`src/rtl/sample_burst_controller.sv`:
```
// Burst sequencer: moves N samples from the random source into the
// canceller input under a valid/ready handshake, with a programmable
// idle gap between an accepted sample and the next load.
//
// state    | meaning
// ---------+-------------------------------------------------------------
// IDLE     | waiting for start; start with N=0 only produces a done pulse
// LOAD     | capture src_signal into out_sample, pulse src_adv
// WAIT_ACK | out_sample/out_valid held until out_ready
// GAP      | counting down the inter-sample gap before the next LOAD
module sample_burst_controller #(
    parameter int CNT_W  = 16,
    parameter int GAP_W  = 8,
    parameter int DATA_W = 16
) (
    input  logic              clk_sampling,
    input  logic              reset,
    input  logic              start,
    input  logic              abort,
    input  logic [CNT_W-1:0]  n_samples,
    input  logic [GAP_W-1:0]  gap_cycles,
    input  logic [DATA_W-1:0] src_signal,
    output logic              src_adv,
    output logic [DATA_W-1:0] out_sample,
    output logic              out_valid,
    input  logic              out_ready,
    output logic              busy,
    output logic              done,
    output logic [CNT_W-1:0]  sample_idx
);

    typedef enum logic [1:0] {
        S_IDLE     = 2'd0,
        S_LOAD     = 2'd1,
        S_WAIT_ACK = 2'd2,
        S_GAP      = 2'd3
    } state_t;

    state_t              state_q, state_d;
    logic [DATA_W-1:0]   out_sample_q, out_sample_d;
    logic                out_valid_q, out_valid_d;
    logic                done_q, done_d;
    logic [CNT_W-1:0]    sample_idx_q, sample_idx_d;
    logic [CNT_W-1:0]    n_q, n_d;
    logic [GAP_W-1:0]    gap_q, gap_d;
    logic [GAP_W-1:0]    cnt_q, cnt_d;

    logic                handshake;
    logic [CNT_W-1:0]    idx_inc;

    assign handshake = out_valid_q & out_ready;
    assign idx_inc   = sample_idx_q + CNT_W'(1);

    // State and datapath registers, synchronous active-high reset.
    always_ff @(posedge clk_sampling) begin
        if (reset) begin
            state_q      <= S_IDLE;
            out_sample_q <= '0;
            out_valid_q  <= 1'b0;
            done_q       <= 1'b0;
            sample_idx_q <= '0;
            n_q          <= '0;
            gap_q        <= '0;
            cnt_q        <= '0;
        end else begin
            state_q      <= state_d;
            out_sample_q <= out_sample_d;
            out_valid_q  <= out_valid_d;
            done_q       <= done_d;
            sample_idx_q <= sample_idx_d;
            n_q          <= n_d;
            gap_q        <= gap_d;
            cnt_q        <= cnt_d;
        end
    end

    // Next-state and next-datapath decode; abort outranks everything but reset,
    // while a handshake in the abort cycle still counts.
    always_comb begin
        state_d      = state_q;
        out_sample_d = out_sample_q;
        out_valid_d  = out_valid_q;
        done_d       = 1'b0;
        sample_idx_d = sample_idx_q;
        n_d          = n_q;
        gap_d        = gap_q;
        cnt_d        = cnt_q;
        unique case (state_q)
            S_IDLE: begin
                if (start) begin
                    if (n_samples != '0) begin
                        n_d          = n_samples;
                        gap_d        = gap_cycles;
                        sample_idx_d = '0;
                        state_d      = S_LOAD;
                    end else begin
                        done_d = 1'b1;
                    end
                end
            end
            S_LOAD: begin
                if (abort) begin
                    out_valid_d = 1'b0;
                    done_d      = 1'b1;
                    state_d     = S_IDLE;
                end else begin
                    out_sample_d = src_signal;
                    out_valid_d  = 1'b1;
                    state_d      = S_WAIT_ACK;
                end
            end
            S_WAIT_ACK: begin
                if (handshake) begin
                    out_valid_d  = 1'b0;
                    sample_idx_d = idx_inc;
                end
                if (abort) begin
                    out_valid_d = 1'b0;
                    done_d      = 1'b1;
                    state_d     = S_IDLE;
                end else if (handshake) begin
                    if (idx_inc == n_q) begin
                        done_d  = 1'b1;
                        state_d = S_IDLE;
                    end else if (gap_q == '0) begin
                        state_d = S_LOAD;
                    end else begin
                        cnt_d   = gap_q;
                        state_d = S_GAP;
                    end
                end
            end
            S_GAP: begin
                if (abort) begin
                    done_d  = 1'b1;
                    state_d = S_IDLE;
                end else if (cnt_q == GAP_W'(1)) begin
                    state_d = S_LOAD;
                end else begin
                    cnt_d = cnt_q - GAP_W'(1);
                end
            end
            default: state_d = S_IDLE;
        endcase
    end

    // Output decode: src_adv only when the load actually happens.
    always_comb begin
        src_adv    = (state_q == S_LOAD) && !abort && !reset;
        busy       = (state_q != S_IDLE);
        out_sample = out_sample_q;
        out_valid  = out_valid_q;
        done       = done_q;
        sample_idx = sample_idx_q;
    end

endmodule
```
`config.mk`:
```
export PLATFORM = asap7
export DESIGN_NAME = sample_burst_controller
export DESIGN_NICKNAME = d
export VERILOG_FILES = /design/src/rtl/sample_burst_controller.sv
export SDC_FILE = /design/constraint.sdc
export NUM_CORES = 1
export LEC_CHECK = 0
export BUFFER_PORTS_ARGS = -buffer_cell BUFx3_ASAP7_75t_R
export CORE_UTILIZATION = 40
export CORNER = WC
export DETAILED_ROUTE_END_ITERATION = 10
export PLACE_DENSITY_LB_ADDON = 0.15
export SLEW_MARGIN = 20
export SYNTH_ARGS = -nofsm -noshare
export SYNTH_HDL_FRONTEND = slang
export SYNTH_SLANG_ARGS = --single-unit
```
`constraint.sdc`:
```
# times in ps, capacitances in fF
create_clock -name clk_sampling -period 940 [get_ports clk_sampling]
set_input_delay 141 -clock clk_sampling [delete_from_list [all_inputs] [get_ports clk_sampling]]
set_output_delay 141 -clock clk_sampling [all_outputs]
set_load 0.5 [all_outputs]
```
## Yosys cells after proc, flatten, opt, wreduce, memory -nomap -nowiden

Cells that the tools add are included.

| word-level totals | value |
|---|---|
| logic and storage cells | 77 |
| register bits | 68 |
| bits of input ports | 45 |

| operators by class | value |
|---|---|
| equality and inequality tests | 15 |
| $add $sub $neg | 2 |
| reductions and logical operators | 18 |
| mux-type cells | 32 |
| bitwise gates (word level) | 2 |

Operator list:

| operator | number |
|---|---|
| $mux 16 | 3 |
| $mux 8 | 6 |
| $pmux 16 s2 | 1 |
| $mux 2 | 9 |
| $add 16x1->16 const B | 1 |
| $eq 16x16->1 | 1 |
| $ne 2x2->1 const B | 8 |
| $pmux 8 s2 | 1 |
| $reduce_bool 16->1 | 1 |
| $mux 1 | 9 |
| $eq 8x1->1 const B | 1 |
| $logic_not 8->1 | 1 |
| $pmux 2 s4 | 1 |
| $reduce_and 4->1 | 2 |
| $reduce_bool 2->1 | 4 |
| $sub 8x1->8 const B | 1 |
| $reduce_and 7->1 | 1 |
| $ne 3x3->1 const B | 2 |
| $eq 2x2->1 const B | 2 |
| $reduce_and 2->1 | 2 |
| $pmux 1 s3 | 1 |
| $reduce_and 3->1 | 1 |
| $eq 2x1->1 const B | 1 |
| $logic_and 1x1->1 | 2 |
| other kinds (6) | 7 |

## Depth between registers and ports, before layout

Gate-level depths: netlist (run 1).

| depth | value |
|---|---|
| depth in word-level cells | 6 |
| gate-level depth with buffers | 12 |
| gate-level depth less buffers | 8 |

## Least setup slack after synthesis (run 1)

Ideal clock, no wire load.

| timing | value |
|---|---|
| path type | register to register |
| start | register sample_idx_q[4], in the netlist sample_idx[4] |
| end | register cnt_q[0] |
| data arrival time | 670.2 ps |
| library setup time | 10.0 ps |
| required time | 930.0 ps |
| stages on the path, launching flop included | 12 |
| period minus slack after synthesis | 680.3 ps |
| setup slack | 259.7 ps |
| cell sequence | DFFHQNx1 > BUFx6f > OR5x1 > OR3x1 > BUFx6f > OR3x1 > OR4x1 > OA211x2 > OR5x1 > BUFx6f > OA211x2 > OA221x2 |

| between the ends | value |
|---|---|
| word-level cells in the longest chain between the ends | 4 |

Ends and longest elaborated chain:

| what | line | text |
|---|---|---|
| start: declaration | 43 | `logic [CNT_W-1:0] sample_idx_q, sample_idx_d;` |
| start signal: assignment | 70 | `sample_idx_q <= sample_idx_d;` |
| $add 16x1->16 | 52 | `assign idx_inc = sample_idx_q + CNT_W'(1);` |
| $eq 16x16->1 | 122 | `if (idx_inc == n_q) begin` |
| $ne 2x2->1 (no line) | n/a |  |
| $reduce_and 7->1 (no line) | n/a |  |
| end signal: assignment | 73 | `cnt_q <= cnt_d;` |
| end: declaration | 46 | `logic [GAP_W-1:0] cnt_q, cnt_d;` |

No other way between the ends.
A chain may end at the register's enable or synchronous reset.

## Worst setup path after layout (run 1)

| timing | value |
|---|---|
| start | register sample_idx_q[4], in the netlist sample_idx[4] |
| end | register cnt_q[3] |

The elaborated chain is that of the path after synthesis.

==> results of run 1 <==
==> layout make-up <==
type	count	share of cell area, %
clock buffers	15	2.69
clock inverters	1	0.149
inverters	57	3.67
multi-input cells	326	49.8
flip-flops and latches	68	29.0
well taps	90	3.84
repair buffers	85	10.8
==> state kept, by name, indices dropped and copies added (netlist names) <==
signal	cells
cnt_q	8
done	1
gap_q	8
n_q	16
out_sample	16
out_valid	1
sample_idx	16
state_q	2
==> worst register-to-register path, delay by kind of cell, from the launching register on <==
| family | cells | stage delay [ps] |
|---|---|---|
| DFF | 1 | 117 |
| and+or+nand+nor | 7 | 466 |
| AOI/OAI and AO/OA | 1 | 46 |
| buffers and inverters | 2 | 127 |
==> power by group through the flow <==
stage	sequential [mW]	combinational, mW	clock [mW]
global placement	0.0852	0.0456	0
detailed placement	0.0852	0.0457	0
finish	0.0827	0.0457	0.0520
global route	0.0830	0.0481	0.0556
floorplan	0.0837	0.0416	0
CTS	0.0826	0.0459	0.0529
==> layout by cell type (no fill, tap or decap), types with 4 or more instances in the layout <==
| master | instances |
|---|---|
| AND2x2 | 11 |
| AND3x1 | 16 |
| AO21x1 | 30 |
| AO32x1 | 7 |
| AOI21x1 | 13 |
| BUFx2 | 5 |
| BUFx3 | 81 |
| BUFx4 | 9 |
| DFFHQNx1 | 68 |
| INVx1 | 56 |
| NAND2x1 | 63 |
| NAND3x1 | 4 |
| NOR2x1 | 25 |
| OA211x2 | 46 |
| OA21x2 | 21 |
| OAI21x1 | 4 |
| OR2x2 | 7 |
| OR3x1 | 17 |
| OR4x1 | 11 |
| OR4x2 | 4 |
| OR5x1 | 9 |
| XNOR2x2 | 18 |
| XOR2x2 | 4 |
==> worst paths after layout <==
check	startpoint	to	slack [ps]
min	gap_cycles[6]	gap_q[6]	93
max reg2reg	sample_idx[4]	cnt_q[3]	180
max	sample_idx[4]	cnt_q[3]	180
min reg2reg	sample_idx[15]	sample_idx[15]	112
==> cell families (layout without fill, tap and decap cells) <==
group	after synthesis	count (layout)	synth area share, %
AO/OA/AOI/OAI	125	125	21.7
XOR/XNOR	22	22	5.65
buffers and inverters	137	158	13.8
flip-flops	68	68	31.8
AND/OR/NAND/NOR	179	179	27.1
==> synthesized netlist by cell type <==
master | n | area (um2)
BUFx2 | 74 | 5.39
DFFHQNx1 | 68 | 19.8
NAND2x1 | 63 | 5.51
INVx1 | 57 | 2.49
OA211x2 | 46 | 5.37
AO21x1 | 30 | 2.62
NOR2x1 | 25 | 2.19
OA21x2 | 21 | 2.14
XNOR2x2 | 18 | 2.89
OR3x1 | 17 | 1.49
AND3x1 | 16 | 1.40
AOI21x1 | 13 | 1.52
AND2x2 | 11 | 0.962
OR4x1 | 11 | 1.12
OR5x1 | 9 | 1.05
AO32x1 | 7 | 0.816
OR2x2 | 7 | 0.612
NAND3x1 | 4 | 0.642
OAI21x1 | 4 | 0.467
OR4x2 | 4 | 0.467
XOR2x2 | 4 | 0.642
AND4x1 | 3 | 0.306
BUFx6f | 3 | 0.437
AND2x4 | 2 | 0.292
AND4x2 | 2 | 0.233
AND5x1 | 2 | 0.233
AO22x1 | 2 | 0.262
BUFx3 | 2 | 0.175
BUFx5 | 1 | 0.117
NOR3x1 | 1 | 0.160
OA221x2 | 1 | 0.233
OAI22x1 | 1 | 0.146
OR3x2 | 1 | 0.102
OR5x2 | 1 | 0.131
==> metrics by stage <==
stage	hold WS [ps]	area [um2]	power (mW)	worst slack, ps	cells
global route	84.1	68.3	0.187	166	642
global placement	108	66.3	0.131	198	626
CTS	89.6	68.3	0.181	184	642
detailed placement	111	66.3	0.131	192	626
finish	93.1	68.3	0.180	180	642
floorplan	106	62.4	0.125	260	531
==> layer usage <==
layer  vias to the layer above  global-route usage [%]  share of wire, %
M3                         260                    12.2                42
M4                          36                    2.41               9.2
M1                        1796                       -                 -
M7                           -                       0                 0
M5                           0                    2.28               2.4
M2                        2413                    19.3                47
M6                           0                       0                 0
==> flow_summary.yaml, run 1 <==
detailed_routing:
  via_per_inst: 7.02
  route.vias.total: 4505
  totalWireLength_mm: 1.27
  avgRoutedWirePerCell_um: 1.97
  drtIter0Drc: 162
  drc: 0
  final_antenna_net_count: 0
  wl_m2_um: 591
  wl_m3_um: 527
  drt-pass1-iter-count: 3
  wl_m4_um: 116
timing:
  fmax_mhz: 1320
  fin_crit_sh_pct: 80.8
  slew_headroom_pct: 34.4
  fin_crit_ps: 760
  rsz0062_at_grt: "false"
  max_slew.worst_pin.slew_ps: 210
  hold_viol_final: 0
  setup_viol: 0
  final.setup.tns_ps: 0
  finalClockSkew_ps: 5.81
  drv_slew: 0
die:
  die_w_um: 14.5
  dieHeight_um: 14.5
  coreArea_um2: 151
  ios: 81
  dieArea_um2: 210
  num_rows: 45
  start_util_pct: 41.4
global_route:
  grt_max_degree: 50
  grt_pass1_wl_mm: 1.98
  grt_pass1_vias: 3945
  grt_overflow: 0
  groute.usage.overall_pct: 7.34
worst_setup_path:
  cpPeakStageDelay_ps: 117
  path_class: "flip-flop to flip-flop"
  cp_max_fo: 8
  startpoint_type: "flip-flop"
  crit_cells: 10
  worst_path_max_delay_cell: "DFFHQNx1"
  crit_chain: "OR5x1 -> BUFx2 -> OR3x2 -> AND3x1 -> OR2x2 -> OR5x1 -> OR5x1 -> BUFx2 -> AND2x4 -> AO32x1"
  worst_path_most_repeated_cell: "OR5x1"
  worstPathArrival_ps: 847
  cp.buffers_inverters: 2
  reg2reg_depth: 10
  end_kind: "flip-flop"
  required_ps: 1027
  cp_top_family: "simple AND/OR/NAND/NOR gates"
clock_tree:
  cts.repair.resized: 0
  cts_tree: "done"
  htree_levels: 3
  clock_latency_ps: 91
  clk_path_buf_depth: 2
  cts_root_buffer: "BUFx4"
  path_clk_slew_ps: 34
  cts_num_sinks: 68
  cts_setup_buffers: 0
  hold_buffers: 0
  cts_made_buffers: 9
power:
  leakagePower_nw: 907
  switching_power_mw: 0.0491
  swShare_pct: 27.2
  intPower_mw: 0.130
  power_density_mw_per_mm2: 2640
  clock_power_share_pct: 28.8
  p_seq_share_pct: 45.8
  combPwrFrac_pct: 25.3
  ir_worst_vdd_mv: 0.722
min_path:
  worstHoldPathCells: 2
  hp-class: "input pin to flip-flop"
finish:
  fillers: 782
  diodes: 0
  final-seq-area_um2: 19.8
  drive_gt1_share_pct: 39.9
  area_growth_pct: 9.34
  final_nets: 592
  utilization_pct: 45.2
  multi_input_area_um2: 34.0
status:
  status: "completed"
yosys:
  synth_warnings: 1
  ys_seq_area_share_pct: 31.8
  syn-num-nets: 576
  synth.avg_cell_area_um2: 0.118
  ys_types: 34
  ys_ff_latch: 68
  synthCells: 531
  syn_area_um2: 62.4
placement:
  place_hpwl_um: 933
  place_congestion: 0.549
  numPortBuffers: 80
run:
  drv_cap: 0
(Power assumes the default switching activity.)
==> inputs of run 2 (changes only) <==
==> constraint.sdc (replaced) <==
# times in ps, capacitances in fF
create_clock -name clk_sampling -period 680 [get_ports clk_sampling]
set_input_delay 102 -clock clk_sampling [delete_from_list [all_inputs] [get_ports clk_sampling]]
set_output_delay 102 -clock clk_sampling [all_outputs]
set_load 0.5 [all_outputs]
==> run 2 against run 1 <==
Effect of this change: total power is 41% higher; critical path type unchanged; sequential share of layout area is 0.69 points lower; first-iteration DRC count fell by 46%; sequential power increased by 38%; core utilization grew 1.1 points; clock-buffer cell count did not move; worst hold slack worse by 39 ps; critical path depth stayed put; clock skew is 0.18 ps lower; cell count rose by 2.8%.
==> flow_summary.yaml, run 2 (synthesis results as in run 1) <==
clock_tree:
  cts_made_buffers: 9
  cts_root_buffer: "BUFx4"
  cts_num_sinks: 68
  cts_tree: "done"
  path_clk_slew_ps: 35
  clock_latency_ps: 91
  clk_path_buf_depth: 2
  htree_levels: 3
finish:
  area_growth_pct: 12.0
  final_common_cell: "BUFx3"
  multi_input_area_um2: 34.0
  final-seq-area_um2: 19.8
  utilization_pct: 46.3
  diodes: 0
  fillers: 812
  final_nets: 610
  drive_gt1_share_pct: 41.9
  layout_common_cells: "BUFx3, DFFHQNx1, NAND2x1"
die:
  die_w_um: 14.5
  num_rows: 45
  ios: 81
  dieArea_um2: 210
  dieHeight_um: 14.5
  coreArea_um2: 151
  start_util_pct: 41.4
worst_setup_path:
  worst_path_most_repeated_cell: "OR5x1"
  startpoint_type: "flip-flop"
  crit_cells: 10
  cp.buffers_inverters: 2
  regToRegStartpoint: "sample_idx[0]"
  path_class: "flip-flop to flip-flop"
  crit_start: "sample_idx[0]"
  crit_chain: "OR5x1 -> BUFx6f -> OR3x2 -> AND3x1 -> OR2x2 -> OR5x1 -> OR5x1 -> BUFx3 -> NAND2x1 -> OA221x2"
  end_kind: "flip-flop"
  worstPathArrival_ps: 736
  cp_top_family: "simple AND/OR/NAND/NOR gates"
  worst_path_max_delay_cell: "OR5x1"
  required_ps: 752
  cp_max_fo: 10
  reg2reg_depth: 10
  cpPeakStageDelay_ps: 99
timing:
  final.setup.tns_ps: 0
  rsz0062_at_grt: "false"
  drv_slew: 0
  max_slew.worst_pin.slew_ps: 206
  fin_crit_sh_pct: 97.6
  hold_viol_final: 0
  finalClockSkew_ps: 5.63
  slew_headroom_pct: 35.6
  fmax_mhz: 1510
  fin_crit_ps: 664
  setup_viol: 0
power:
  power_density_mw_per_mm2: 3640
  ir_worst_vdd_mv: 1.01
  leakagePower_nw: 944
placement:
  place_congestion: 0.546
  place_hpwl_um: 981
  numPortBuffers: 80
run:
  drv_cap: 0
global_route:
  groute.usage.overall_pct: 7.75
  grt_overflow: 0
  grt_max_degree: 42
  grt_pass1_vias: 4283
  grt_pass1_wl_mm: 2.10
detailed_routing:
  drc: 0
  drtIter0Drc: 88
  final_antenna_net_count: 0
  totalWireLength_mm: 1.31
  avgRoutedWirePerCell_um: 1.98
  via_per_inst: 6.94
  route.vias.total: 4578
  drt-pass1-iter-count: 3
min_path:
  hp-class: "input pin to flip-flop"
  worstHoldPathCells: 2
  worstHoldStart: "gap_cycles[3]"
status:
  status: "completed"
-- run 2: cell count changes in the layout (fill, tap and decap cells not counted), sizes merged --
cell	change
BUF	+18
-- run 2: path summary, 6_finish.rpt --
| path | end | slack, ps |
|---|---|---|
| hold / removal | gap_q[3] | 54 |
| setup / recovery | cnt_q[0] | 16 |
| hold reg to reg | sample_idx[15] | 112 |
| setup reg to reg | cnt_q[0] | 16 |
-- run 2: per-stage QoR --
| stage | power (mW) | setup slack (ps) | hold WS, ps | area [um2] | std cells |
|---|---|---|---|---|---|
| after floorplan | 0.173 | 1.96 | 106 | 62.5 | 531 |
| after global placement | 0.181 | 8.03 | 110 | 67.8 | 644 |
| after detailed placement | 0.181 | 5.97 | 110 | 67.8 | 644 |
| after CTS | 0.256 | 2.41 | 50.3 | 69.9 | 660 |
| after global routing | 0.263 | 3.22 | 46.0 | 69.9 | 660 |
| final | 0.255 | 16.3 | 53.9 | 69.9 | 660 |
-- run 2: timing repair --
action                     4_1_cts  5_1_grt
hold buffers                     0        0
setup endpoints to repair        0        8
resized for setup                0        2
setup buffers                    0        0
-- run 2: where the power goes --
part / total (mW) / switching [mW] / internal [mW] / leakage (nW)
Combinational: 0.0635 / 0.0267 / 0.0360 / 725
Clock: 0.0770 / 0.0333 / 0.0437 / 37.6
Sequential: 0.114 / 0.00867 / 0.105 / 181
Total: 0.255 / 0.0687 / 0.185 / 944
-- run 2: cell type report --
class | instances | share of cell area [%]
clock buffers | 15 | 2.90
clock inverters | 1 | 0.104
inverters | 57 | 3.59
multi-input cells | 326 | 48.6
flip-flops and latches | 68 | 28.4
well taps | 90 | 3.75
repair buffers | 103 | 12.7
-- run 2: metal layers --
metal,GRT usage (%),up-vias,part of all wire [%],wire length [um]
M7,0,-,0,0
M6,0,0,0,0
M5,2.50,0,2.5,33
M4,2.24,37,6.8,89
M3,13.2,205,42,556
M2,20.1,2504,48,631
M1,-,1832,-,-
==> inputs of run 3 (changes only) <==
--- a/config.mk
+++ b/config.mk
@@ -6,9 +6,10 @@
 export NUM_CORES = 1
 export LEC_CHECK = 0
 export BUFFER_PORTS_ARGS = -buffer_cell BUFx3_ASAP7_75t_R
-export CORE_UTILIZATION = 40
+export CORE_UTILIZATION = 32
 export CORNER = WC
 export DETAILED_ROUTE_END_ITERATION = 10
+export GPL_TIMING_DRIVEN = 0
 export PLACE_DENSITY_LB_ADDON = 0.15
 export SLEW_MARGIN = 20
 export SYNTH_ARGS = -nofsm -noshare
==> run 3 against run 2 <==
Effect of this change: the run now ends with setup timing unresolved; clock-buffer cell count shrank 2; total power grew 5.4%; register-to-register slack lost 32 ps; global-route usage shrank 0.82 points; critical path depth grew 1; non-clock buffer count grew 67; sequential power is essentially flat.
==> flow_summary.yaml, run 3 (synthesis results as in run 1) <==
status:
  status: "finished with violations"
  violations: "setup timing"
run:
  drv_cap: 0
timing:
  fin_crit_sh_pct: 102
  fin_crit_ps: 696
  finalClockSkew_ps: 6.51
  rsz0062_at_grt: "true"
  max_slew.worst_pin.slew_ps: 144
  hold_viol_final: 0
  fmax_mhz: 1440
  hold_ws_ps: 79.5
  setup_viol: 4
  worst_slack_ps: -15.5
  slew_headroom_pct: 55.0
  drv_slew: 0
finish:
  instances_no_fill: 739
  final_area_um2: 75.5
  drive_gt1_share_pct: 48.0
  layout_common_cells: "BUFx3, BUFx2, DFFHQNx1"
  final_nets: 677
  area_growth_pct: 21.0
  final_common_cell: "BUFx3"
  diodes: 0
detailed_routing:
  totalWireLength_mm: 1.45
  drt-pass1-iter-count: 3
  final_antenna_net_count: 0
  route.vias.total: 4740
  drc: 0
  avgRoutedWirePerCell_um: 1.96
  drtIter0Drc: 83
  via_per_inst: 6.41
die:
  dieHeight_um: 16.0
  dieArea_um2: 255
  coreArea_um2: 192
  start_util_pct: 32.6
  die_w_um: 16.0
  num_rows: 51
  ios: 81
global_route:
  groute.usage.overall_pct: 6.93
  grt_pass1_wl_mm: 2.28
  grt_overflow: 0
  grt_max_degree: 13
  grt_pass1_vias: 4468
min_path:
  hp-class: "input pin to flip-flop"
power:
  clock_power_share_pct: 30.5
  power_density_mw_per_mm2: 3560
  leakagePower_nw: 1060
  switching_power_mw: 0.0737
  swShare_pct: 27.4
  combPwrFrac_pct: 27.2
  p_seq_share_pct: 42.3
  ir_worst_vdd_mv: 0.908
  total_power_mw: 0.269
  intPower_mw: 0.194
worst_setup_path:
  end_kind: "flip-flop"
  cp_max_fo: 6
  startpoint_type: "flip-flop"
  worstPathArrival_ps: 783
  path_class: "flip-flop to flip-flop"
  required_ps: 768
placement:
  place_hpwl_mm: 1.10
  dpl.cell_count: 713
  numPortBuffers: 80
  place_congestion: 0.560
  dpl_cell_area_um2: 72.4
clock_tree:
  clk_path_buf_depth: 2
  cts_tree: "done"
  hold_buffers: 0
  path_clk_slew_ps: 37
  cts_num_sinks: 68
  htree_levels: 3
  clock_latency_ps: 93
  cts_root_buffer: "BUFx4"
  cts_made_buffers: 9
==> run 3: layout make-up <==
| class | count | area (um2) |
|---|---|---|
| Tap cell | 102 | 2.97 |
| Fill cell | 1041 | 116 |
| Inverter | 57 | 2.49 |
| Sequential cell | 68 | 19.8 |
| Timing Repair Buffer | 97 | 8.28 |
| Clock inverter | 3 | 0.248 |
| Buffer | 73 | 5.67 |
| Clock buffer | 13 | 1.97 |
| Multi-Input combinational cell | 326 | 34.1 |
==> run 3: critical path, stage by stage, from the launching register on <==
cell,delay (ps)
DFFHQNx1,85
BUFx6f,36
OR5x1,82
OR3x1,56
BUFx6f,31
OR3x1,46
OR4x1,55
OA211x2,60
OR5x1,88
BUFx6f,38
OA211x2,56
OA221x2,54
==> run 3: through the flow <==
| step | setup WS, ps | utilization, % | TNS, ps |
|---|---|---|---|
| after floorplan | 1.96 | - | 0 |
| after global placement | -36.6 | 37.8 | -213 |
| after detailed placement | -38.4 | 37.8 | -230 |
| after CTS | -22.6 | 39.3 | -81.7 |
| after global routing | -25.5 | 39.4 | -80.7 |
| final | -15.5 | 39.4 | -29.8 |
==> run 3: metal layers <==
metal | GRT usage, % | wire [um] | part of all wire, %
M5 | 2.21 | 38 | 2.6
M3 | 12.4 | 624 | 43
M4 | 1.68 | 76 | 5.3
M6 | 0 | 0 | 0
M2 | 17.6 | 707 | 49
M7 | 0 | 0 | 0
==> run 3: power by group through the flow <==
stage / logic [mW] / registers (mW) / clock network, mW
finish: 0.0730 / 0.114 / 0.0820
global route: 0.0770 / 0.114 / 0.0864
CTS: 0.0734 / 0.114 / 0.0835
detailed placement: 0.0730 / 0.117 / 0
global placement: 0.0729 / 0.117 / 0
floorplan: 0.0573 / 0.116 / 0
==> run 3: path summary, 6_finish.rpt <==
check,end,slack [ps],startpoint,depth (start not counted)
worst max-delay path,cnt_q[0],-16,sample_idx[0],11
worst min-delay path,out_sample[5],79,src_signal[5],3
worst max register to register,cnt_q[0],-16,sample_idx[0],11
worst min register to register,sample_idx[15],111,sample_idx[15],2
==> run 3: repair_timing <==
item,in CTS,in global routing
setup buffers,12,4
gates cloned,1,0
pin swaps,13,6
resized for setup,5,3
endpoints found under the setup margin,9,10
